The PDK used here is ASAP7 with modified .lib files: the timing, capacitance and power values were changed, while the .lef, .gds and wire RC files are unchanged. All results below are for the modified .lib, and differ from what the original PDK gives.

[config.mk]
export PLATFORM = asap7
export DESIGN_NAME = twiddle_rom_sched
export DESIGN_NICKNAME = d
export VERILOG_FILES = /design/src/rtl/twiddle_sched_pkg.sv /design/src/rtl/twiddle_addr_gen.sv /design/src/rtl/twiddle_rom_sched.sv
export SDC_FILE = /design/constraint.sdc
export NUM_CORES = 1
export LEC_CHECK = 0
export ABC_AREA = 1
export BC_NLDM_LIB_FILES = /design/modified/asap7sc7p5t_AO_RVT_FF_nldm_211120.lib /design/modified/asap7sc7p5t_INVBUF_RVT_FF_nldm_220122.lib /design/modified/asap7sc7p5t_OA_RVT_FF_nldm_211120.lib /design/modified/asap7sc7p5t_SIMPLE_RVT_FF_nldm_211120.lib /design/modified/asap7sc7p5t_SEQ_RVT_FF_nldm_220123.lib
export BUFFER_PORTS_ARGS = -buffer_cell BUFx2_ASAP7_75t_R
export CAP_MARGIN = 20
export CORE_UTILIZATION = 57
export CORNER = BC
export DETAILED_ROUTE_END_ITERATION = 6
export GPL_ROUTABILITY_DRIVEN = 1
export PLACE_DENSITY = 0.82
export SLEW_MARGIN = 20
export SYNTH_ARGS = -nofsm -noshare
export SYNTH_HDL_FRONTEND = slang
export SYNTH_SLANG_ARGS = --single-unit
[constraint.sdc]
# times in ps, capacitances in fF
create_clock -name clk -period 464 [get_ports clk]
set_clock_uncertainty 5 [all_clocks]
set_input_delay 92.8 -clock clk [delete_from_list [all_inputs] [get_ports clk]]
set_output_delay 92.8 -clock clk [all_outputs]
set_load 1 [all_outputs]
[src/rtl/twiddle_sched_pkg.sv]
// Shared types and default widths for the twiddle ROM burst scheduler.
package twiddle_sched_pkg;
  localparam int ADDR_WIDTH_D  = 9;
  localparam int DATA_WIDTH_D  = 16;
  localparam int STAGE_WIDTH_D = 4;
  localparam int CID_WIDTH     = 1;

  typedef enum logic [1:0] {
    IDLE  = 2'd0,
    ISSUE = 2'd1,
    DRAIN = 2'd2
  } state_t;
endpackage

[src/rtl/twiddle_addr_gen.sv]
// Stage-strided address generator: latches a burst's stage and length on load,
// then steps the ROM address once per issue and flags the final address.
module twiddle_addr_gen
  import twiddle_sched_pkg::*;
#(
  parameter int ADDR_WIDTH  = ADDR_WIDTH_D,
  parameter int STAGE_WIDTH = STAGE_WIDTH_D
)(
  input  logic                   clk,
  input  logic                   rst,
  input  logic                   load,
  input  logic                   issue,
  input  logic [STAGE_WIDTH-1:0] stage,
  input  logic [ADDR_WIDTH:0]    len,
  output logic [ADDR_WIDTH-1:0]  addr,
  output logic                   last_issue
);
  localparam logic [ADDR_WIDTH:0]   K_ONE = (ADDR_WIDTH+1)'(1);
  localparam logic [ADDR_WIDTH-1:0] A_ONE = ADDR_WIDTH'(1);

  logic [ADDR_WIDTH-1:0] stride;
  logic [ADDR_WIDTH-1:0] stride_q;
  logic [ADDR_WIDTH-1:0] acc;
  logic [ADDR_WIDTH:0]   k;
  logic [ADDR_WIDTH:0]   len_q;

  // Strides at or beyond the address width alias to 0 modulo DEPTH.
  assign stride     = (int'(stage) < ADDR_WIDTH) ? (A_ONE << stage) : '0;
  assign last_issue = (k == len_q - K_ONE);

  always_ff @(posedge clk or negedge rst) begin
    if (!rst) begin
      stride_q <= '0;
      acc      <= '0;
      k        <= '0;
      len_q    <= '0;
      addr     <= '0;
    end else if (load) begin
      stride_q <= stride;
      acc      <= '0;
      k        <= '0;
      len_q    <= len;
    end else if (issue) begin
      addr <= acc;
      acc  <= acc + stride_q;
      k    <= k + K_ONE;
    end
  end
endmodule

[src/rtl/twiddle_rom_sched.sv]
// Round-robin burst scheduler sharing one registered-read twiddle ROM between
// the FFT (client 0) and IFFT (client 1) engines, with a tagged return pipe.
//
// state | meaning
// IDLE  | sample requests, grant round-robin, latch stage/len
// ISSUE | one ROM address per enabled cycle until len addresses issued
// DRAIN | wait for the return pipe to empty (or emit a zero-length done)
module twiddle_rom_sched
  import twiddle_sched_pkg::*;
#(
  parameter int ADDR_WIDTH  = ADDR_WIDTH_D,
  parameter int DATA_WIDTH  = DATA_WIDTH_D,
  parameter int STAGE_WIDTH = STAGE_WIDTH_D
)(
  input  logic                   clk,
  input  logic                   rst,
  input  logic                   c0_req,
  input  logic                   c1_req,
  input  logic [STAGE_WIDTH-1:0] c0_stage,
  input  logic [STAGE_WIDTH-1:0] c1_stage,
  input  logic [ADDR_WIDTH:0]    c0_len,
  input  logic [ADDR_WIDTH:0]    c1_len,
  output logic                   c0_ack,
  output logic                   c1_ack,
  output logic                   c0_done,
  output logic                   c1_done,
  input  logic                   en,
  output logic [ADDR_WIDTH-1:0]  rom_addr,
  output logic                   rom_clk_en,
  input  logic [DATA_WIDTH-1:0]  rom_data,
  output logic [DATA_WIDTH-1:0]  tw_data,
  output logic                   tw_valid,
  output logic [CID_WIDTH-1:0]   tw_client,
  output logic                   tw_last
);
  state_t                 state;
  logic [CID_WIDTH-1:0]   last_served;
  logic [CID_WIDTH-1:0]   owner;
  logic [CID_WIDTH-1:0]   pick;
  logic [STAGE_WIDTH-1:0] sel_stage;
  logic [ADDR_WIDTH:0]    sel_len;
  logic                   load;
  logic                   issue;
  logic                   last_issue;
  logic                   zero_pend;
  logic                   p1_valid;
  logic                   p1_last;
  logic                   p1_zero;
  logic [CID_WIDTH-1:0]   p1_client;

  // Contention goes to whoever was not served last; a lone requester always wins.
  assign pick      = (c0_req && c1_req) ? ~last_served : CID_WIDTH'(c1_req);
  assign sel_stage = pick[0] ? c1_stage : c0_stage;
  assign sel_len   = pick[0] ? c1_len : c0_len;
  assign load      = (state == IDLE) && (c0_req || c1_req);
  assign issue     = (state == ISSUE) && en;

  assign tw_data    = rom_data;
  assign rom_clk_en = (state != IDLE) || p1_valid || p1_zero || tw_valid;

  twiddle_addr_gen #(
    .ADDR_WIDTH  (ADDR_WIDTH),
    .STAGE_WIDTH (STAGE_WIDTH)
  ) u_addr_gen (
    .clk        (clk),
    .rst        (rst),
    .load       (load),
    .issue      (issue),
    .stage      (sel_stage),
    .len        (sel_len),
    .addr       (rom_addr),
    .last_issue (last_issue)
  );

  always_ff @(posedge clk or negedge rst) begin
    if (!rst) begin
      state       <= IDLE;
      last_served <= CID_WIDTH'(1);
      owner       <= '0;
      zero_pend   <= 1'b0;
      c0_ack      <= 1'b0;
      c1_ack      <= 1'b0;
      p1_valid    <= 1'b0;
      p1_last     <= 1'b0;
      p1_zero     <= 1'b0;
      p1_client   <= '0;
      tw_valid    <= 1'b0;
      tw_last     <= 1'b0;
      tw_client   <= '0;
      c0_done     <= 1'b0;
      c1_done     <= 1'b0;
    end else begin
      c0_ack   <= 1'b0;
      c1_ack   <= 1'b0;
      p1_valid <= issue;
      p1_last  <= issue && last_issue;
      p1_zero  <= 1'b0;
      if (issue) p1_client <= owner;

      case (state)
        IDLE: begin
          if (c0_req || c1_req) begin
            owner       <= pick;
            last_served <= pick;
            c0_ack      <= ~pick[0];
            c1_ack      <= pick[0];
            if (sel_len == '0) begin
              state     <= DRAIN;
              zero_pend <= 1'b1;
            end else begin
              state <= ISSUE;
            end
          end
        end
        ISSUE: begin
          if (en && last_issue) state <= DRAIN;
        end
        DRAIN: begin
          // A zero-length burst sends a data-less token down the pipe to carry its done.
          if (zero_pend) begin
            zero_pend <= 1'b0;
            p1_zero   <= 1'b1;
            p1_client <= owner;
          end else if (!p1_valid && !p1_zero) begin
            state <= IDLE;
          end
        end
        default: state <= IDLE;
      endcase

      tw_valid <= p1_valid;
      tw_last  <= p1_valid && p1_last;
      if (p1_valid || p1_zero) tw_client <= p1_client;
      c0_done  <= ((p1_valid && p1_last) || p1_zero) && !p1_client[0];
      c1_done  <= ((p1_valid && p1_last) || p1_zero) && p1_client[0];
    end
  end
endmodule

[asap7_excerpts/config.mk]
# Some lines of asap7/config.mk
# A value set with ?= is a default, which the design's own settings replace.
export DONT_USE_CELLS          = *x1p*_ASAP7* *xp*_ASAP7*
export DONT_USE_CELLS          += SDF* ICG*
export IO_PLACER_H             ?= M4
export IO_PLACER_V             ?= M5
export MIN_ROUTING_LAYER       ?= M2
export MIN_CLK_ROUTING_LAYER   ?= M4
export MAX_ROUTING_LAYER       ?= M7
[asap7_excerpts/tech.lef]
# Some lines of asap7/lef/asap7_tech_1x_201209.lef
LAYER M2
  TYPE ROUTING ;
  DIRECTION HORIZONTAL ;
  WIDTH 0.018 ;
  PITCH 0.045 0.036 ;
END M2
LAYER M3
  TYPE ROUTING ;
  DIRECTION VERTICAL ;
  PITCH 0.036 ;
  WIDTH 0.018 ;
END M3
LAYER M4
  TYPE ROUTING ;
  DIRECTION HORIZONTAL ;
  PITCH 0.048 ;
  WIDTH 0.024 ;
END M4
LAYER M5
  TYPE ROUTING ;
  DIRECTION VERTICAL ;
  PITCH 0.048 ;
  WIDTH 0.024 ;
END M5
LAYER M6
  TYPE ROUTING ;
  DIRECTION HORIZONTAL ;
  PITCH 0.064 ;
  WIDTH 0.032 ;
END M6
LAYER M7
  TYPE ROUTING ;
  DIRECTION VERTICAL ;
  PITCH 0.064 ;
  WIDTH 0.032 ;
  TYPE ROUTING ;
  DIRECTION VERTICAL ;
END M7
# Some lines of asap7/lef/asap7sc7p5t_28_R_1x_220121a.lef
SITE asap7sc7p5t
  CLASS CORE ;
  SIZE 0.054 BY 0.270 ;
END asap7sc7p5t
[asap7_excerpts/setRC.tcl]
# Some lines of asap7/setRC.tcl
# Resistance in kohm and capacitance in fF, per um of wire. Final timing uses extracted values instead.
set_layer_rc -layer M2 -resistance 4.62311E-02 -capacitance 1.84542E-01
set_layer_rc -layer M3 -resistance 3.63251E-02 -capacitance 1.53955E-01
set_layer_rc -layer M4 -resistance 2.03083E-02 -capacitance 1.89434E-01
set_layer_rc -layer M5 -resistance 1.93005E-02 -capacitance 1.71593E-01
set_layer_rc -layer M6 -resistance 1.18619E-02 -capacitance 1.76146E-01
set_layer_rc -layer M7 -resistance 1.25311E-02 -capacitance 1.47030E-01
set_wire_rc -signal -resistance 3.23151E-02 -capacitance 1.73323E-01
set_wire_rc -clock -resistance 5.13971E-02 -capacitance 1.44549E-01
[asap7_excerpts/modified/cells.lib]
/* Modified .lib (not the original ASAP7 values) */
/* Excerpt of the modified library that the flow read. It holds, for a selection of cell families,
   the type with the most instances after synthesis (run 1). Some cells of the worst setup path
   after layout (run 1) are included. Delay tables are given for some arcs of that path, cut to the
   rows and columns near its slews and loads. Where several tables fit an arc's edges, the slowest
   sets its delay; tables that set no delay on this path are left out. Further tables are examples,
   with their first few index points only. All files have the units and conditions of the first.
   Other cells, attributes and tables are omitted. */
/* /design/modified/asap7sc7p5t_AO_RVT_FF_nldm_211120.lib (modified) */
library (asap7sc7p5t_AO_RVT_FF_nldm_211120) {
  delay_model : table_lookup;
  capacitive_load_unit (1,ff);
  leakage_power_unit : "1pW";
  time_unit : "1ps";
  voltage_unit : "1V";
  nom_voltage : 0.77;
  lu_table_template (delay_template_7x7_x1) {
    variable_1 : input_net_transition;
    variable_2 : total_output_net_capacitance;
  }
  cell (AO21x1_ASAP7_75t_R) {
    area : 0.08748;
    leakage_power () {
      value : 127.123;
    }
    pin (Y) {
      direction : output;
      function : "(A1 * A2) + (B)";
      max_capacitance : 46.08;
    }
    pin (A1) {
      direction : input;
      capacitance : 0.76261;
    }
    pin (A2) {
      direction : input;
      capacitance : 0.780033;
    }
    pin (B) {
      direction : input;
      capacitance : 0.780389;
    }
  }
  cell (AO32x1_ASAP7_75t_R) {
    area : 0.11664;
    pin (Y) {
      direction : output;
      function : "(A1 * A2 * A3) + (B1 * B2)";
      max_capacitance : 46.08;
      timing () {
        related_pin : "A2";
        timing_sense : positive_unate;
        timing_type : combinational;
        when : "(A1 * A3 * !B1 * !B2)";
        cell_rise (delay_template_7x7_x1) {
          index_1 ("5, 10");
          index_2 ("0.72, 1.44");
          values ( \
            "24.224, 27.8581", \
            "25.6794, 29.3154" \
          );
        }
      }
    }
    pin (A1) {
      direction : input;
      capacitance : 0.683798;
    }
    pin (A2) {
      direction : input;
      capacitance : 0.577777;
    }
    pin (A3) {
      direction : input;
      capacitance : 0.636461;
    }
    pin (B1) {
      direction : input;
      capacitance : 0.597668;
    }
    pin (B2) {
      direction : input;
      capacitance : 0.544999;
    }
  }
}
/* /design/modified/asap7sc7p5t_INVBUF_RVT_FF_nldm_220122.lib (modified) */
library (asap7sc7p5t_INVBUF_RVT_FF_nldm_211120) {
  lu_table_template (delay_template_7x7_x1) {
    variable_1 : input_net_transition;
    variable_2 : total_output_net_capacitance;
  }
  power_lut_template (power_template_7x7_x1) {
    variable_1 : input_transition_time;
    variable_2 : total_output_net_capacitance;
  }
  cell (BUFx2_ASAP7_75t_R) {
    area : 0.0729;
    leakage_power () {
      value : 173.957;
    }
    pin (Y) {
      direction : output;
      function : "A";
      max_capacitance : 92.16;
      timing () {
        related_pin : "A";
        timing_sense : positive_unate;
        timing_type : combinational;
        cell_rise (delay_template_7x7_x1) {
          index_1 ("5, 10, 20");
          index_2 ("1.44, 2.88");
          values ( \
            "14.2446, 16.8118", \
            "15.9563, 18.5169", \
            "18.9895, 21.5342" \
          );
        }
      }
    }
    pin (A) {
      direction : input;
      capacitance : 0.669369;
    }
  }
  cell (INVx1_ASAP7_75t_R) {
    area : 0.04374;
    leakage_power () {
      value : 86.4329;
    }
    pin (Y) {
      direction : output;
      function : "!A";
      max_capacitance : 46.08;
      timing () {
        related_pin : "A";
        timing_sense : negative_unate;
        timing_type : combinational;
        cell_rise (delay_template_7x7_x1) {
          index_1 ("5, 10, 20, 40");
          index_2 ("1.44, 2.88");
          values ( \
            "6.03971, 9.29781", \
            "7.45655, 10.7", \
            "9.82141, 13.6632", \
            "13.0783, 18.2246" \
          );
        }
      }
      internal_power () {
        related_pin : "A";
        rise_power (power_template_7x7_x1) {
          index_1 ("5, 10, 20");
          index_2 ("0.72, 1.44, 2.88");
          values ( \
            "0.143625, 0.14792, 0.151445", \
            "0.138286, 0.140871, 0.143488", \
            "0.140151, 0.141161, 0.142004" \
          );
        }
      }
    }
    pin (A) {
      direction : input;
      capacitance : 0.765762;
    }
  }
}
/* /design/modified/asap7sc7p5t_OA_RVT_FF_nldm_211120.lib (modified) */
library (asap7sc7p5t_OA_RVT_FF_nldm_211120) {
  lu_table_template (delay_template_7x7_x1) {
    variable_1 : input_net_transition;
    variable_2 : total_output_net_capacitance;
  }
  cell (OAI21x1_ASAP7_75t_R) {
    area : 0.11664;
    leakage_power () {
      value : 176.739;
    }
    pin (Y) {
      direction : output;
      function : "(!A1 * !A2) + (!B)";
      max_capacitance : 46.08;
    }
    pin (A1) {
      direction : input;
      capacitance : 1.33835;
    }
    pin (A2) {
      direction : input;
      capacitance : 1.16523;
    }
    pin (B) {
      direction : input;
      capacitance : 1.4892;
    }
  }
  cell (OAI22x1_ASAP7_75t_R) {
    area : 0.1458;
    pin (Y) {
      direction : output;
      function : "(!A1 * !A2) + (!B1 * !B2)";
      max_capacitance : 46.08;
      timing () {
        related_pin : "A1";
        timing_sense : negative_unate;
        timing_type : combinational;
        when : "(!A2 * B1 * !B2)";
        cell_rise (delay_template_7x7_x1) {
          index_1 ("5, 10, 20");
          index_2 ("2.88, 5.76");
          values ( \
            "13.3486, 20.9169", \
            "14.4959, 22.1211", \
            "16.7906, 24.4602" \
          );
        }
      }
    }
    pin (A1) {
      direction : input;
      capacitance : 1.29345;
    }
    pin (A2) {
      direction : input;
      capacitance : 1.44201;
    }
    pin (B1) {
      direction : input;
      capacitance : 1.19274;
    }
    pin (B2) {
      direction : input;
      capacitance : 1.3492;
    }
  }
}
/* /design/modified/asap7sc7p5t_SIMPLE_RVT_FF_nldm_211120.lib (modified) */
library (asap7sc7p5t_SIMPLE_RVT_FF_nldm_250407) {
  lu_table_template (delay_template_7x7) {
    variable_1 : input_net_transition;
    variable_2 : total_output_net_capacitance;
  }
  power_lut_template (power_template_7x7) {
    variable_1 : input_transition_time;
    variable_2 : total_output_net_capacitance;
  }
  cell (AND2x2_ASAP7_75t_R) {
    area : 0.08748;
    cell_leakage_power : 175.468;
    leakage_power () {
      value : 175.468;
    }
    pin (Y) {
      direction : output;
      function : "(A * B)";
      max_capacitance : 92.16;
      timing () {
        related_pin : "A";
        timing_sense : positive_unate;
        timing_type : combinational;
        cell_rise (delay_template_7x7) {
          index_1 ("5, 10");
          index_2 ("1.44, 2.88, 5.76");
          values ( \
            "16.1258, 18.887, 23.6501", \
            "17.2021, 19.9607, 24.7176" \
          );
        }
      }
    }
    pin (A) {
      direction : input;
      capacitance : 0.627735;
    }
    pin (B) {
      direction : input;
      capacitance : 0.640482;
    }
  }
  cell (FAx1_ASAP7_75t_R) {
    area : 0.20412;
    cell_leakage_power : 337.398;
    leakage_power () {
      value : 337.398;
    }
    pin (CON) {
      direction : output;
      function : "(!A * !B) + (!A * !CI) + (!B * !CI)";
      max_capacitance : 46.08;
      timing () {
        related_pin : "CI";
        timing_sense : negative_unate;
        timing_type : combinational;
        when : "(A * !B)";
        cell_fall (delay_template_7x7) {
          index_1 ("10, 20, 40, 80");
          index_2 ("1.44, 2.88, 5.76");
          values ( \
            "21.2384, 29.4276, 45.568", \
            "25.3531, 33.5646, 49.7589", \
            "32.0899, 41.7417, 58.1979", \
            "40.5727, 53.2927, 73.8503" \
          );
        }
      }
    }
    pin (SN) {
      direction : output;
      function : "(A * B * !CI) + (A * !B * CI) + (!A * B * CI) + (!A * !B * !CI)";
      max_capacitance : 46.08;
    }
    pin (A) {
      direction : input;
      capacitance : 1.87982;
    }
    pin (B) {
      direction : input;
      capacitance : 2.06262;
    }
    pin (CI) {
      direction : input;
      capacitance : 1.51919;
    }
  }
  cell (NAND2x1_ASAP7_75t_R) {
    area : 0.08748;
    cell_leakage_power : 105.883;
    leakage_power () {
      value : 105.883;
    }
    pin (Y) {
      direction : output;
      function : "(!A) + (!B)";
      max_capacitance : 46.08;
      timing () {
        related_pin : "A";
        timing_sense : negative_unate;
        timing_type : combinational;
        cell_rise (delay_template_7x7) {
          index_1 ("5, 10, 20");
          index_2 ("0.72, 1.44, 2.88");
          values ( \
            "8.76308, 11.0256, 15.4237", \
            "10.6152, 12.8913, 17.3193", \
            "13.8926, 16.6007, 21.2033" \
          );
        }
      }
    }
    pin (A) {
      direction : input;
      capacitance : 0.992662;
    }
    pin (B) {
      direction : input;
      capacitance : 0.994106;
    }
  }
  cell (NOR2x1_ASAP7_75t_R) {
    area : 0.08748;
    cell_leakage_power : 102.297;
    leakage_power () {
      value : 102.297;
    }
    pin (Y) {
      direction : output;
      function : "(!A * !B)";
      max_capacitance : 46.08;
      timing () {
        related_pin : "A";
        timing_sense : negative_unate;
        timing_type : combinational;
        cell_fall (delay_template_7x7) {
          index_1 ("40, 80, 160");
          index_2 ("0.72, 1.44, 2.88");
          values ( \
            "12.8913, 15.687, 20.3173", \
            "16.7976, 20.3891, 26.5025", \
            "22.169, 26.8097, 34.7368" \
          );
        }
      }
      internal_power () {
        related_pin : "B";
        rise_power (power_template_7x7) {
          index_1 ("5, 10, 20");
          index_2 ("0.72, 1.44, 2.88");
          values ( \
            "0.576949, 0.590283, 0.601006", \
            "0.562125, 0.573182, 0.587754", \
            "0.559505, 0.565116, 0.574409" \
          );
        }
      }
    }
    pin (A) {
      direction : input;
      capacitance : 1.18749;
    }
    pin (B) {
      direction : input;
      capacitance : 1.20357;
    }
  }
  cell (OR2x2_ASAP7_75t_R) {
    area : 0.08748;
    cell_leakage_power : 175.15;
    leakage_power () {
      value : 175.15;
    }
    pin (Y) {
      direction : output;
      function : "(A) + (B)";
      max_capacitance : 92.16;
      timing () {
        related_pin : "B";
        timing_sense : positive_unate;
        timing_type : combinational;
        cell_rise (delay_template_7x7) {
          index_1 ("5, 10");
          index_2 ("1.44, 2.88, 5.76");
          values ( \
            "17.7154, 20.794, 26.2179", \
            "19.7063, 22.7791, 28.2097" \
          );
        }
      }
    }
    pin (A) {
      direction : input;
      capacitance : 0.614307;
    }
    pin (B) {
      direction : input;
      capacitance : 0.612085;
    }
  }
  cell (TIEHIx1_ASAP7_75t_R) {
    area : 0.04374;
    cell_leakage_power : 1.6778;
    leakage_power () {
      value : 1.6778;
    }
    pin (H) {
      direction : output;
      function : "1";
    }
  }
  cell (XOR2x2_ASAP7_75t_R) {
    area : 0.16038;
    cell_leakage_power : 427.421;
    leakage_power () {
      value : 427.421;
    }
    pin (Y) {
      direction : output;
      function : "(A * !B) + (!A * B)";
      max_capacitance : 92.16;
      timing () {
        related_pin : "B";
        timing_sense : non_unate;
        timing_type : combinational;
        cell_rise (delay_template_7x7) {
          index_1 ("40, 80");
          index_2 ("1.44, 2.88, 5.76");
          values ( \
            "31.142, 33.6232, 37.8655", \
            "37.2752, 39.7597, 44.0101" \
          );
        }
      }
    }
    pin (A) {
      direction : input;
      capacitance : 1.28462;
    }
    pin (B) {
      direction : input;
      capacitance : 1.39544;
    }
  }
}
/* /design/modified/asap7sc7p5t_SEQ_RVT_FF_nldm_220123.lib (modified) */
library (asap7sc7p5t_SEQ_RVT_FF_nldm_220123) {
  lu_table_template (delay_template_7x7) {
    variable_1 : input_net_transition;
    variable_2 : total_output_net_capacitance;
  }
  power_lut_template (passive_power_template_7x1) {
    variable_1 : input_transition_time;
  }
  cell (DFFASRHQNx1_ASAP7_75t_R) {
    area : 0.37908;
    leakage_power () {
      value : 560.573;
    }
    pin (QN) {
      direction : output;
      function : "IQN";
      max_capacitance : 46.08;
      timing () {
        related_pin : "CLK";
        timing_sense : non_unate;
        timing_type : rising_edge;
        cell_rise (delay_template_7x7) {
          index_1 ("20, 40");
          index_2 ("2.88, 5.76, 11.52");
          values ( \
            "73.2846, 87.3191, 111.235", \
            "78.9806, 93.0142, 116.92" \
          );
        }
      }
    }
    pin (CLK) {
      direction : input;
      capacitance : 0.659129;
      internal_power () {
        when : "(!D * !RESETN * !SETN * !QN)";
        rise_power (passive_power_template_7x1) {
          index_1 ("5, 10");
          values ( \
            "0.32112, 0.316474" \
          );
        }
      }
    }
    pin (D) {
      direction : input;
      capacitance : 0.816692;
    }
    pin (RESETN) {
      direction : input;
      capacitance : 1.05181;
    }
    pin (SETN) {
      direction : input;
      capacitance : 1.52544;
    }
    ff (IQN,IQNN) {
      clear : "!SETN";
      clocked_on : "CLK";
      next_state : "!D";
      preset : "!RESETN";
    }
  }
}
# results with the modified .lib
## The excerpt's cells in the synthesized netlist (run 1)

Cells by type:

| library cell | count | area (um2) |
|---|---|---|
| INVx1 | 90 | 3.937 |
| DFFASRHQNx1 | 63 | 23.882 |
| NOR2x1 | 51 | 4.461 |
| NAND2x1 | 43 | 3.762 |
| AO21x1 | 28 | 2.449 |
| BUFx2 | 25 | 1.822 |
| OAI21x1 | 22 | 2.566 |
| AND2x2 | 13 | 1.137 |
| XOR2x2 | 11 | 1.764 |
| OAI22x1 | 11 | 1.604 |
| FAx1 | 4 | 0.816 |
| AO32x1 | 4 | 0.467 |
| OR2x2 | 4 | 0.350 |
| TIEHIx1 | 1 | 0.044 |
| types not in the excerpt (19) | 72 | 8.865 |
| all cells | 442 | 57.926 |

## Cell delays on the worst setup path of the routed design (run 1)

Extracted parasitics: loads include the wires, and delays are computed at the effective capacitance, not at the whole load.

| launch | value |
|---|---|
| path kind | reg-to-reg |
| clock arrival at the launching flip-flop | 55.9 ps |

Arc by arc:

| library cell | timing arc | edges | wire delay to the input (ps) | input transition (ps) | output load (fF) | cell delay (ps) | arrival at the output (ps) |
|---|---|---|---|---|---|---|---|
| DFFASRHQNx1 | CLK -> QN | rise -> rise | 0.0 | 33.3 | 4.03 | 82.6 | 138.4 |
| NOR2x1 | A -> Y | rise -> fall | 0.2 | 50.7 | 1.02 | 15.2 | 153.8 |
| INVx1 | A -> Y | fall -> rise | 0.1 | 16.4 | 2.32 | 11.1 | 165.0 |
| FAx1 | CI -> CON | rise -> fall | 0.1 | 15.2 | 3.92 | 37.3 | 202.5 |
| AO21x1 | A2 -> Y | fall -> fall | 0.2 | 68.7 | 1.67 | 40.1 | 242.8 |
| OAI22x1 | A1 -> Y | fall -> rise | 0.2 | 18.8 | 3.33 | 17.6 | 260.7 |
| NOR2x1 | B -> Y | rise -> fall | 0.3 | 30.1 | 1.50 | 12.2 | 273.2 |
| OA21x2 | A1 -> Y | fall -> fall | 0.0 | 13.9 | 2.27 | 20.4 | 293.7 |
| AO21x1 | B -> Y | fall -> fall | 0.2 | 10.6 | 1.56 | 26.9 | 320.8 |
| FAx1 | CI -> CON | fall -> rise | 0.1 | 16.3 | 1.60 | 29.6 | 350.5 |
| FAx1 | CI -> CON | rise -> fall | 0.1 | 46.4 | 1.45 | 33.5 | 384.0 |
| XOR2x2 | B -> Y | fall -> rise | 0.1 | 42.8 | 1.70 | 32.0 | 416.1 |
| OR2x2 | B -> Y | rise -> rise | 0.1 | 9.9 | 0.73 | 18.1 | 434.3 |
| AO32x1 | A2 -> Y | rise -> rise | 0.1 | 9.2 | 0.94 | 26.6 | 461.0 |

| end of the path | value |
|---|---|
| arrival | 461.0 ps |
| required time | 496.9 ps |
| slack | 35.9 ps |

# results with the modified .lib
==> results.yml, run 1 <==
final_layout:
  area_delta_synth_final_pct: 14.2
  finalNetCount: 592
  antennaDiodeCount: 0
  fillers: 546
  drive_above_1_share_pct: 24.6
  fin_area_sq_um: 66.2
  fin_util_pct: 66.0
  final_cells: 618
power_and_ir_drop:
  pwr_density_cell_nw_per_um2: 15900
  power_frac_comb_pct: 53.0
  p_int_mw: 0.587
  ir_drop_mv: 5.27
  p_leak_nw: 68.0
  switching_share_pct: 44.3
  p_seq_share_pct: 31.1
  p_total_mw: 1.05
  clockPowerShare_pct: 15.8
  switchingPower_mw: 0.467
detailed_routing:
  wl_per_cell_um: 1.50
  drt_wl_total_um: 926
  via_per_inst: 5.89
  drtIter0Drc: 86
  dr_total_vias: 3638
  drtPass1Iterations: 3
  drcViolationCount: 0
  antenna_left: 0
placement:
  globalplace.congestion: 0.553
  dp_cells: 602
  dp_slack_ps: 43.0
  placed_area_sq_um: 64.5
  hpwl_um: 739
  portBuffers: 49
cts:
  max-clock-path-buffers: 2
  clockRootBuffer: "BUFx2"
  cts_tree: "done"
  clock-sinks: 63
  cts.clk_slew.worst_paths_ps: 34
  hold_buffers: 0
  insertion_delay_ps: 57
  cts_resized: 0
  htree_num_levels: 3
  post-cts-setup-buffers: 0
  cts_made_buffers: 9
critical_path:
  critPathKind: "flop to flop"
  critPathMostFrequentCell: "FAx1"
  worstPathRequired_ps: 497
  endpoint_kind: "flop"
  crit_path_start_kind: "flop"
  critical_path.slowest_cell: "DFFASRHQNx1"
  crit_arrival_ps: 461
  path_cells: "NOR2x1 > INVx1 > FAx1 > AO21x1 > OAI22x1 > NOR2x1 > OA21x2 > AO21x1 > FAx1 > FAx1 > XOR2x2 > OR2x2 > AO32x1"
  critPathMaxStageDelay_ps: 83
  path_max_fanout: 3
die:
  rows: 37
  coreArea_sq_um: 100
  die_h_um: 12.1
  start_util_pct: 57.7
  dieArea_sq_um: 146
  die_x_um: 12.1
  num_io_pins: 82
synthesis:
  async_flop_share_pct: 100
  synth.distinct_cells: 33
  syn_inst: 442
  avgSynthCellArea_sq_um: 0.131
  synth_warnings: 1
  synth_flop_cell: "DFFASRHQNx1"
  synth-seq-area-share_pct: 41.2
  ys_ff_latch: 63
  synthesis.area_sq_um: 57.9
global_routing:
  track_usage_pct: 8.32
  grt_pass1_vias: 3530
  grt_overflow: 0
  grt_pass1_wl_mm: 1.59
  grt_start_max_net_pins: 47
sta:
  maxSlewHeadroom_pct: 33.3
  fin_crit_ps: 428
  rsz0062_at_grt: "false"
  slew_viol_final: 0
  hold_ws_ps: 46.8
  period_share_pct: 92.3
  setup_tns_ps: 0
  max_clock_freq_mhz: 2340
  hold_viol_final: 0
  finalWorstSetupSlack_ps: 35.9
  worst_pin_slew_ps: 213
  finalSetupViolCount: 0
run:
  maxCapViolCount: 0
status:
  outcome: "completed"
worst_hold_path:
  hold_path.class: "flop to flop"
[metal layers]
metal	wire, um	part of all wire, %	vias up	global-route usage (%)
M1	-	-	1463	-
M2	341	37	1927	18.9
M6	0	0	0	0.0427
M3	432	47	195	15.8
M4	120	13	49	3.08
M7	0	0	-	0
M5	31	3.3	4	3.33
[power groups by stage]
stage / Combinational (mW) / Sequential (mW) / Clock [mW]
final: 0.559 / 0.328 / 0.167
after global placement: 0.552 / 0.332 / 0
after CTS: 0.561 / 0.328 / 0.168
after floorplan: 0.515 / 0.319 / 0
after detailed placement: 0.560 / 0.333 / 0
after global routing: 0.584 / 0.334 / 0.175
[registers in the layout, summed over array words and instances (netlist names), 2 cells and up]
name	cells
u_addr_gen.stride_q	9
u_addr_gen.len_q	10
state	2
u_addr_gen.acc	9
u_addr_gen.k	10
u_addr_gen.addr	9
[worst max-delay path, delay by kind of cell (launching register included)]
kind,cells,cell delay [ps]
buf+inv,1,11
xor+xnor,1,32
compound gates,5,132
fa+ha+maj,3,100
simple gates,3,46
flops,1,83
[final timing paths]
kind                       slack, ps              startpoint  cells after the start                 end
max                               36  u_addr_gen.stride_q[0]                     13   u_addr_gen.acc[8]
min                               47                 p1_last                      1             tw_last
max reg2reg                       36  u_addr_gen.stride_q[0]                     13   u_addr_gen.acc[8]
min reg2reg                       47                 p1_last                      1             tw_last
max in group asynchronous        285                     rst                      2     u_addr_gen.k[6]
min in group asynchronous         48                     rst                      1  u_addr_gen.addr[5]
[synthesized netlist by cell type (5+ instances only)]
cell	instances	share of area (%)
AO21x1	28	4.2
OA21x2	16	2.8
OAI22x1	11	2.8
NAND2x2	5	1.3
XOR2x2	11	3.0
OAI21x1	22	4.4
AND2x2	13	2.0
NOR2x1	51	7.7
DFFASRHQNx1	63	41
AND3x1	9	1.4
INVx1	90	6.8
NOR3x1	10	2.8
NAND2x1	43	6.5
NOR2x2	7	1.8
BUFx2	25	3.1
[logic make-up after synthesis]
group / count (synthesis) / share of synthesized area (%)
AND/OR/NAND/NOR: 150 / 25.8
buffers and inverters: 121 / 10.7
AO/OA/AOI/OAI: 87 / 16.3
flip-flops: 63 / 41.2
XOR/XNOR: 16 / 4.48
adder cells (fa/ha/maj): 4 / 1.41
other: 1 / 0.0755
[cell type report]
| type | count | area, sq um | share of cell area (%) |
|---|---|---|---|
| clock inverter | 4 | 0.335 | 0.507 |
| inverter | 93 | 4.11 | 6.21 |
| timing repair buffer | 52 | 3.83 | 5.79 |
| sequential | 63 | 23.9 | 36.1 |
| tie | 63 | 2.76 | 4.16 |
| clock buffer | 12 | 1.33 | 2.00 |
| tap | 74 | 2.16 | 3.26 |
| multi-input combinational | 257 | 27.8 | 42.0 |
[cell usage in the layout (no fill, tap or decap), types with 3 or more instances in the layout]
master	count
INVx1	90
DFFASRHQNx1	63
TIEHIx1	63
BUFx2	58
NOR2x1	51
NAND2x1	43
AO21x1	28
OAI21x1	22
OA21x2	16
AND2x2	13
XOR2x2	11
OAI22x1	11
NOR3x1	10
AND3x1	9
NOR2x2	7
NAND2x2	5
NAND3x1	4
OR2x2	4
AO32x1	4
FAx1	4
INVx2	3
XNOR2x2	3
BUFx3	3
(Power assumes the default switching activity.)
==> run 2, diff against run 1 <==
--- a/config.mk
+++ b/config.mk
@@ -17,4 +17,6 @@
 export SLEW_MARGIN = 20
 export SYNTH_ARGS = -nofsm -noshare
 export SYNTH_HDL_FRONTEND = slang
+export SYNTH_HIERARCHICAL = 1
+export SYNTH_MINIMUM_KEEP_SIZE = 0
 export SYNTH_SLANG_ARGS = --single-unit
# results with the modified .lib
==> run 2 against run 1 <==
  * Largest power group unchanged
  * Area after synthesis grew 3.4%
  * Utilization grew 1.1 points
  * Largest cell class unchanged
  * Synthesized cell count grew 5.2%
  * Non-clock buffer count is the same
  * Critical path type unchanged
==> results.yml, run 2 <==
status:
  outcome: "completed"
critical_path:
  critPathBufInv: 1
  critPathTopFamily: "simple AND/OR/NAND/NOR gates"
  critical_path.slowest_cell: "DFFASRHQNx1"
  critPathMostFrequentCell: "NAND2x1"
  crit_path_start_kind: "flop"
  critPathMaxStageDelay_ps: 87
  path_cells: "NAND2x2 > NOR2x2 > NAND2x2 > NAND2x1 > NAND2x1 > NAND2x1 > NAND3x1 > NOR3x1 > AO21x1 > OAI21x1 > NOR2x1 > XOR2x2 > OAI21x1 > INVx1"
  path_max_fanout: 6
  worstPathRequired_ps: 497
  crit_arrival_ps: 390
  endpoint_kind: "flop"
  critPathKind: "flop to flop"
cts:
  cts_tree: "done"
  cts_resized: 0
  max-clock-path-buffers: 2
  post-cts-setup-buffers: 0
  clock-sinks: 63
  clockRootBuffer: "BUFx2"
  htree_num_levels: 3
  cts.clk_slew.worst_paths_ps: 31
  insertion_delay_ps: 55
  hold_buffers: 0
  cts_made_buffers: 9
run:
  maxCapViolCount: 0
synthesis:
  yosys.area_share.simple_pct: 27.4
  ys_top_cells_by_area: "DFFASRHQNx1, NOR2x1, INVx1, OAI21x1, AO21x1"
  synth_commonest_cells: "INVx1, NOR2x1, DFFASRHQNx1"
  synth_top_area_cell: "DFFASRHQNx1"
  synth_xor_area_share_pct: 4.60
  ys_ff_latch: 63
  avgSynthCellArea_sq_um: 0.129
  synth_top_cell_area_share_pct: 39.9
  synthesis.area_sq_um: 59.9
  syn_inst: 465
  async_flop_share_pct: 100
  synth_comb_area_leader: "simple AND/OR/NAND/NOR gates"
  synth.most_common_cell: "INVx1"
  synth_flop_cell: "DFFASRHQNx1"
  synth_warnings: 33
  synth_compound_area_share_pct: 17.1
  synth_fa_ha_area_share_pct: 0.341
  synth.distinct_cells: 33
  synth-seq-area-share_pct: 39.9
detailed_routing:
  drt_wl_total_um: 935
  dr_total_vias: 3829
  antenna_left: 0
  drtPass1Iterations: 4
  drtIter0Drc: 77
  wl_m2_um: 322
  drcViolationCount: 0
  dr_wl_m3_um: 506
  wl_m4_um: 74
  via_per_inst: 5.95
  wl_per_cell_um: 1.45
final_layout:
  finalNetCount: 615
  final_cells: 644
  drive_above_1_share_pct: 23.3
  layout_common_cells: "INVx1, NOR2x1, DFFASRHQNx1, TIEHIx1, BUFx2"
  antennaDiodeCount: 0
  area_delta_synth_final_pct: 14.2
  reg.largest.list: "u_addr_gen/k: 10 flops, u_addr_gen/len_q: 10 flops"
  fin_util_pct: 67.1
  final_common_cell: "INVx1"
sta:
  max_clock_freq_mhz: 2800
  fin_crit_ps: 357
  hold_viol_final: 0
  worst_pin_slew_ps: 201
  period_share_pct: 76.9
  maxSlewHeadroom_pct: 37.1
  finalSetupViolCount: 0
  slew_viol_final: 0
  rsz0062_at_grt: "false"
  setup_tns_ps: 0
die:
  die_x_um: 12.3
  start_util_pct: 58.8
  die_h_um: 12.3
  rows: 37
  num_io_pins: 82
  dieArea_sq_um: 150
  coreArea_sq_um: 102
placement:
  globalplace.congestion: 0.527
  portBuffers: 49
  dp_cells: 628
  hpwl_um: 752
power_and_ir_drop:
  ir_drop_mv: 4.47
  p_leak_nw: 72.0
  pwr_density_cell_nw_per_um2: 15600
global_routing:
  grt_start_max_net_pins: 43
  grt_pass1_wl_mm: 1.62
  track_usage_pct: 8.23
  grt_pass1_vias: 3794
  grt_overflow: 0
worst_hold_path:
  hold_path.class: "flop to flop"
[run 2: worst paths after layout]
| check | from | endpoint | slack [ps] | depth (start not counted) |
|---|---|---|---|---|
| worst max-delay path | u_addr_gen/len_q[1] | state[1] | 107 | 14 |
| worst min-delay path | p1_last | tw_last | 46 | 1 |
| worst max register to register | u_addr_gen/len_q[1] | state[1] | 107 | 14 |
| worst min register to register | p1_last | tw_last | 46 | 1 |
| max in group asynchronous | rst | last_served | 302 | 1 |
| min in group asynchronous | rst | u_addr_gen/addr[5] | 47 | 1 |
[run 2: layout make-up]
class / instances / area, sq um
multi-input combinational: 276 / 29.6
inverter: 100 / 4.45
fill: 554 / 33.6
clock inverter: 2 / 0.146
sequential: 63 / 23.9
tie: 63 / 2.76
clock buffer: 14 / 1.47
timing repair buffer: 52 / 3.89
tap: 74 / 2.16
[run 2: per-stage QoR]
stage / area (sq um) / worst slack (ps) / total power, mW / hold slack (ps)
after floorplan: 62.6 / 129 / 0.850 / 46.9
after global placement: 66.8 / 121 / 0.903 / 50.4
after detailed placement: 66.8 / 115 / 0.914 / 48.2
after CTS: 68.4 / 107 / 1.07 / 47.2
after global routing: 68.4 / 94.4 / 1.11 / 45.4
final: 68.4 / 107 / 1.07 / 46.4
[run 2: per-layer routing]
| layer | GRT usage [%] | share of wire [%] | vias to the layer above |
|---|---|---|---|
| M3 | 18.1 | 54 | 175 |
| M1 | - | - | 1556 |
| M7 | 0 | 0 | - |
| M5 | 2.99 | 3.3 | 6 |
| M4 | 2.62 | 7.9 | 56 |
| M6 | 0.127 | 0 | 0 |
| M2 | 16.3 | 34 | 2036 |
[run 2: where the power goes]
group,switching (mW),internal (mW)
Sequential,0.0687,0.237
Combinational,0.310,0.292
Clock,0.0916,0.0719
[run 2: kinds of logic after synthesis]
group | count (synthesis)
xor+xnor | 17
other cells | 2
compound gates | 97
buf+inv | 124
fa+ha+maj | 1
simple gates | 161
flops | 63
[run 2: worst reg2reg max path, stage by stage (launching register included)]
cell         delay [ps]
DFFASRHQNx1          87
NAND2x2              39
NOR2x2               20
NAND2x2              19
NAND2x1              15
NAND2x1              13
NAND2x1              11
NAND3x1              16
NOR3x1               16
AO21x1               36
OAI21x1              11
NOR2x1               12
XOR2x2               26
OAI21x1               8
INVx1                 6
==> run 3, diff against run 2 <==
--- a/config.mk
+++ b/config.mk
@@ -9,11 +9,11 @@
 export BC_NLDM_LIB_FILES = /design/modified/asap7sc7p5t_AO_RVT_FF_nldm_211120.lib /design/modified/asap7sc7p5t_INVBUF_RVT_FF_nldm_220122.lib /design/modified/asap7sc7p5t_OA_RVT_FF_nldm_211120.lib /design/modified/asap7sc7p5t_SIMPLE_RVT_FF_nldm_211120.lib /design/modified/asap7sc7p5t_SEQ_RVT_FF_nldm_220123.lib
 export BUFFER_PORTS_ARGS = -buffer_cell BUFx2_ASAP7_75t_R
 export CAP_MARGIN = 20
-export CORE_UTILIZATION = 57
+export CORE_UTILIZATION = 52
 export CORNER = BC
 export DETAILED_ROUTE_END_ITERATION = 6
 export GPL_ROUTABILITY_DRIVEN = 1
-export PLACE_DENSITY = 0.82
+export PLACE_DENSITY = 0.79
 export SLEW_MARGIN = 20
 export SYNTH_ARGS = -nofsm -noshare
 export SYNTH_HDL_FRONTEND = slang
==> constraint.sdc (replaced) <==
# times in ps, capacitances in fF
create_clock -name clk -period 310 [get_ports clk]
set_clock_uncertainty 5 [all_clocks]
set_input_delay 62 -clock clk [delete_from_list [all_inputs] [get_ports clk]]
set_output_delay 62 -clock clk [all_outputs]
set_load 1 [all_outputs]
# results with the modified .lib
==> run 3 against run 2 <==
  * Routed wire length grew 2.7%
  * Sequential share of layout area decreased by 1.4 points
  * The flow now finishes with violations (setup timing)
  * Worst hold slack worse by 33 ps
  * First-iteration DRC count is 2.6% higher
  * Via count grew 3.8%
  * Global-route usage is 0.51 points lower
  * Clock power increased by 71%
  * Die area up 8.0%
  * Register-to-register slack got worse by 130 ps
  * Sequential power increased by 44%
  * Cell count grew 4.5%
  * Largest cell class unchanged
  * Utilization fell by 3.8 points
  * Critical endpoint unchanged
==> results.yml, run 3 (synthesis gave the netlist of run 2 again) <==
cts:
  clock-sinks: 63
  max-clock-path-buffers: 2
  clockRootBuffer: "BUFx4"
  cts.clk_slew.worst_paths_ps: 22
  insertion_delay_ps: 55
  cts_tree: "done"
  htree_num_levels: 3
  cts_made_buffers: 9
placement:
  hpwl_um: 769
  placed_area_sq_um: 68.8
  globalplace.congestion: 0.533
  portBuffers: 49
  dp_cells: 652
die:
  start_util_pct: 53.2
  num_io_pins: 82
  coreArea_sq_um: 113
  rows: 39
  dieArea_sq_um: 162
  die_x_um: 12.7
  die_h_um: 12.7
sta:
  maxSlewHeadroom_pct: 72.2
  setup_tns_ps: -32.2
  hold_viol_final: 0
  period_share_pct: 106
  hold_ws_ps: 13.2
  finalSetupViolCount: 2
  max_clock_freq_mhz: 3030
  slew_viol_final: 0
  fin_crit_ps: 330
  finalWorstSetupSlack_ps: -19.7
  worst_pin_slew_ps: 89.0
  rsz0062_at_grt: "true"
status:
  violations: "setup timing"
  outcome: "finished, violations left"
detailed_routing:
  wl_m4_um: 79
  dr_total_vias: 3973
  wl_per_cell_um: 1.43
  drt_wl_total_um: 960
  wl_m2_um: 331
  drtIter0Drc: 79
  via_per_inst: 5.90
  drcViolationCount: 0
  dr_wl_m3_um: 505
  antenna_left: 0
  drtPass1Iterations: 4
power_and_ir_drop:
  pwr_density_cell_nw_per_um2: 24200
  switchingPower_mw: 0.741
  power_frac_comb_pct: 58.2
  p_seq_share_pct: 25.6
  clockPowerShare_pct: 16.3
  switching_share_pct: 43.0
  p_int_mw: 0.983
  ir_drop_mv: 9.30
  p_leak_nw: 77.5
critical_path:
  critPathKind: "flop to flop"
  startpoint: "u_addr_gen/len_q[0]"
  crit_arrival_ps: 361
  endpoint_kind: "flop"
  rrSetupSlack_ps: -20
  path_max_fanout: 6
  crit_path_start_kind: "flop"
  rr_startpoint: "u_addr_gen/len_q[0]"
  r2r_cells: 12
  worstPathRequired_ps: 341
global_routing:
  grt_overflow: 0
  grt_pass1_wl_mm: 1.70
  grt_start_max_net_pins: 30
  track_usage_pct: 7.72
  grt_pass1_vias: 4042
final_layout:
  antennaDiodeCount: 0
  final_common_cell: "INVx1"
  fin_util_pct: 63.3
  drive_above_1_share_pct: 27.2
  fin_area_sq_um: 71.3
  final_cells: 673
  finalNetCount: 640
  layout_common_cells: "INVx1, NOR2x1, DFFASRHQNx1, TIEHIx1, BUFx2"
  area_delta_synth_final_pct: 18.9
  reg.largest.list: "u_addr_gen/k: 10 flops, u_addr_gen/len_q: 10 flops"
run:
  maxCapViolCount: 0
worst_hold_path:
  hold_path.class: "primary input to async pin"
run 3: layout make-up:
cell class                      count  area (sq um)
Clock buffer                       12          1.55
Sequential cell                    63          23.9
Multi-Input combinational cell    276          29.8
Tap cell                           78          2.27
Inverter                          100          4.48
Fill cell                         596          41.3
Clock inverter                      4         0.350
Timing Repair Buffer               77          6.12
Tie cell                           63          2.76
run 3: worst paths after layout:
| path | endpoint |
|---|---|
| max in group asynchronous | u_addr_gen/stride_q[1] |
| hold reg to reg | tw_last |
| hold / removal | u_addr_gen/addr[0] |
| setup reg to reg | state[1] |
| setup / recovery | state[1] |
| min in group clk | c1_ack |
run 3: through the flow:
stage               setup slack (ps)  total power, mW
global placement               -13.7             1.42
finish                         -19.7             1.72
CTS                            -18.9             1.72
global route                   -29.0             1.78
floorplan                      -20.6             1.28
detailed placement             -17.9             1.43
run 3: critical path, stage by stage (launching register included):
cell and delay [ps]:
DFFASRHQNx1 76, NAND2x2 34, NOR2x2 20, NAND3x2 24, XOR2x2 25, NAND3x1 16, NOR3x1 16, AO21x2 32
OAI21x1 8, NOR2x1 12, XOR2x2 26, OAI21x1 8, INVx1 6
run 3: power groups by stage:
stage	registers (mW)	clock network, mW	logic, mW
after global routing	0.447	0.291	1.05
after global placement	0.449	0	0.969
final	0.441	0.280	1.00
after floorplan	0.456	0	0.822
after detailed placement	0.451	0	0.980
after CTS	0.443	0.280	0.996
run 3: repair_timing:
item                                   in CTS  in global routing
hold buffers                                0                  1
setup buffers                               2                  2
endpoints found under the hold margin       0                  3
setup endpoints to repair                   2                 12
gates resized for setup                     2                  1
pin swaps                                   3                  2
run 3: per-layer routing:
| layer | GRT usage, % | vias to the layer above | share of wire, % |
|---|---|---|---|
| M1 | - | 1604 | - |
| M3 | 16.5 | 172 | 53 |
| M6 | 0.153 | 0 | 0 |
| M5 | 3.00 | 8 | 4.5 |
| M2 | 15.5 | 2128 | 34 |
| M7 | 0 | - | 0 |
| M4 | 2.73 | 61 | 8.2 |
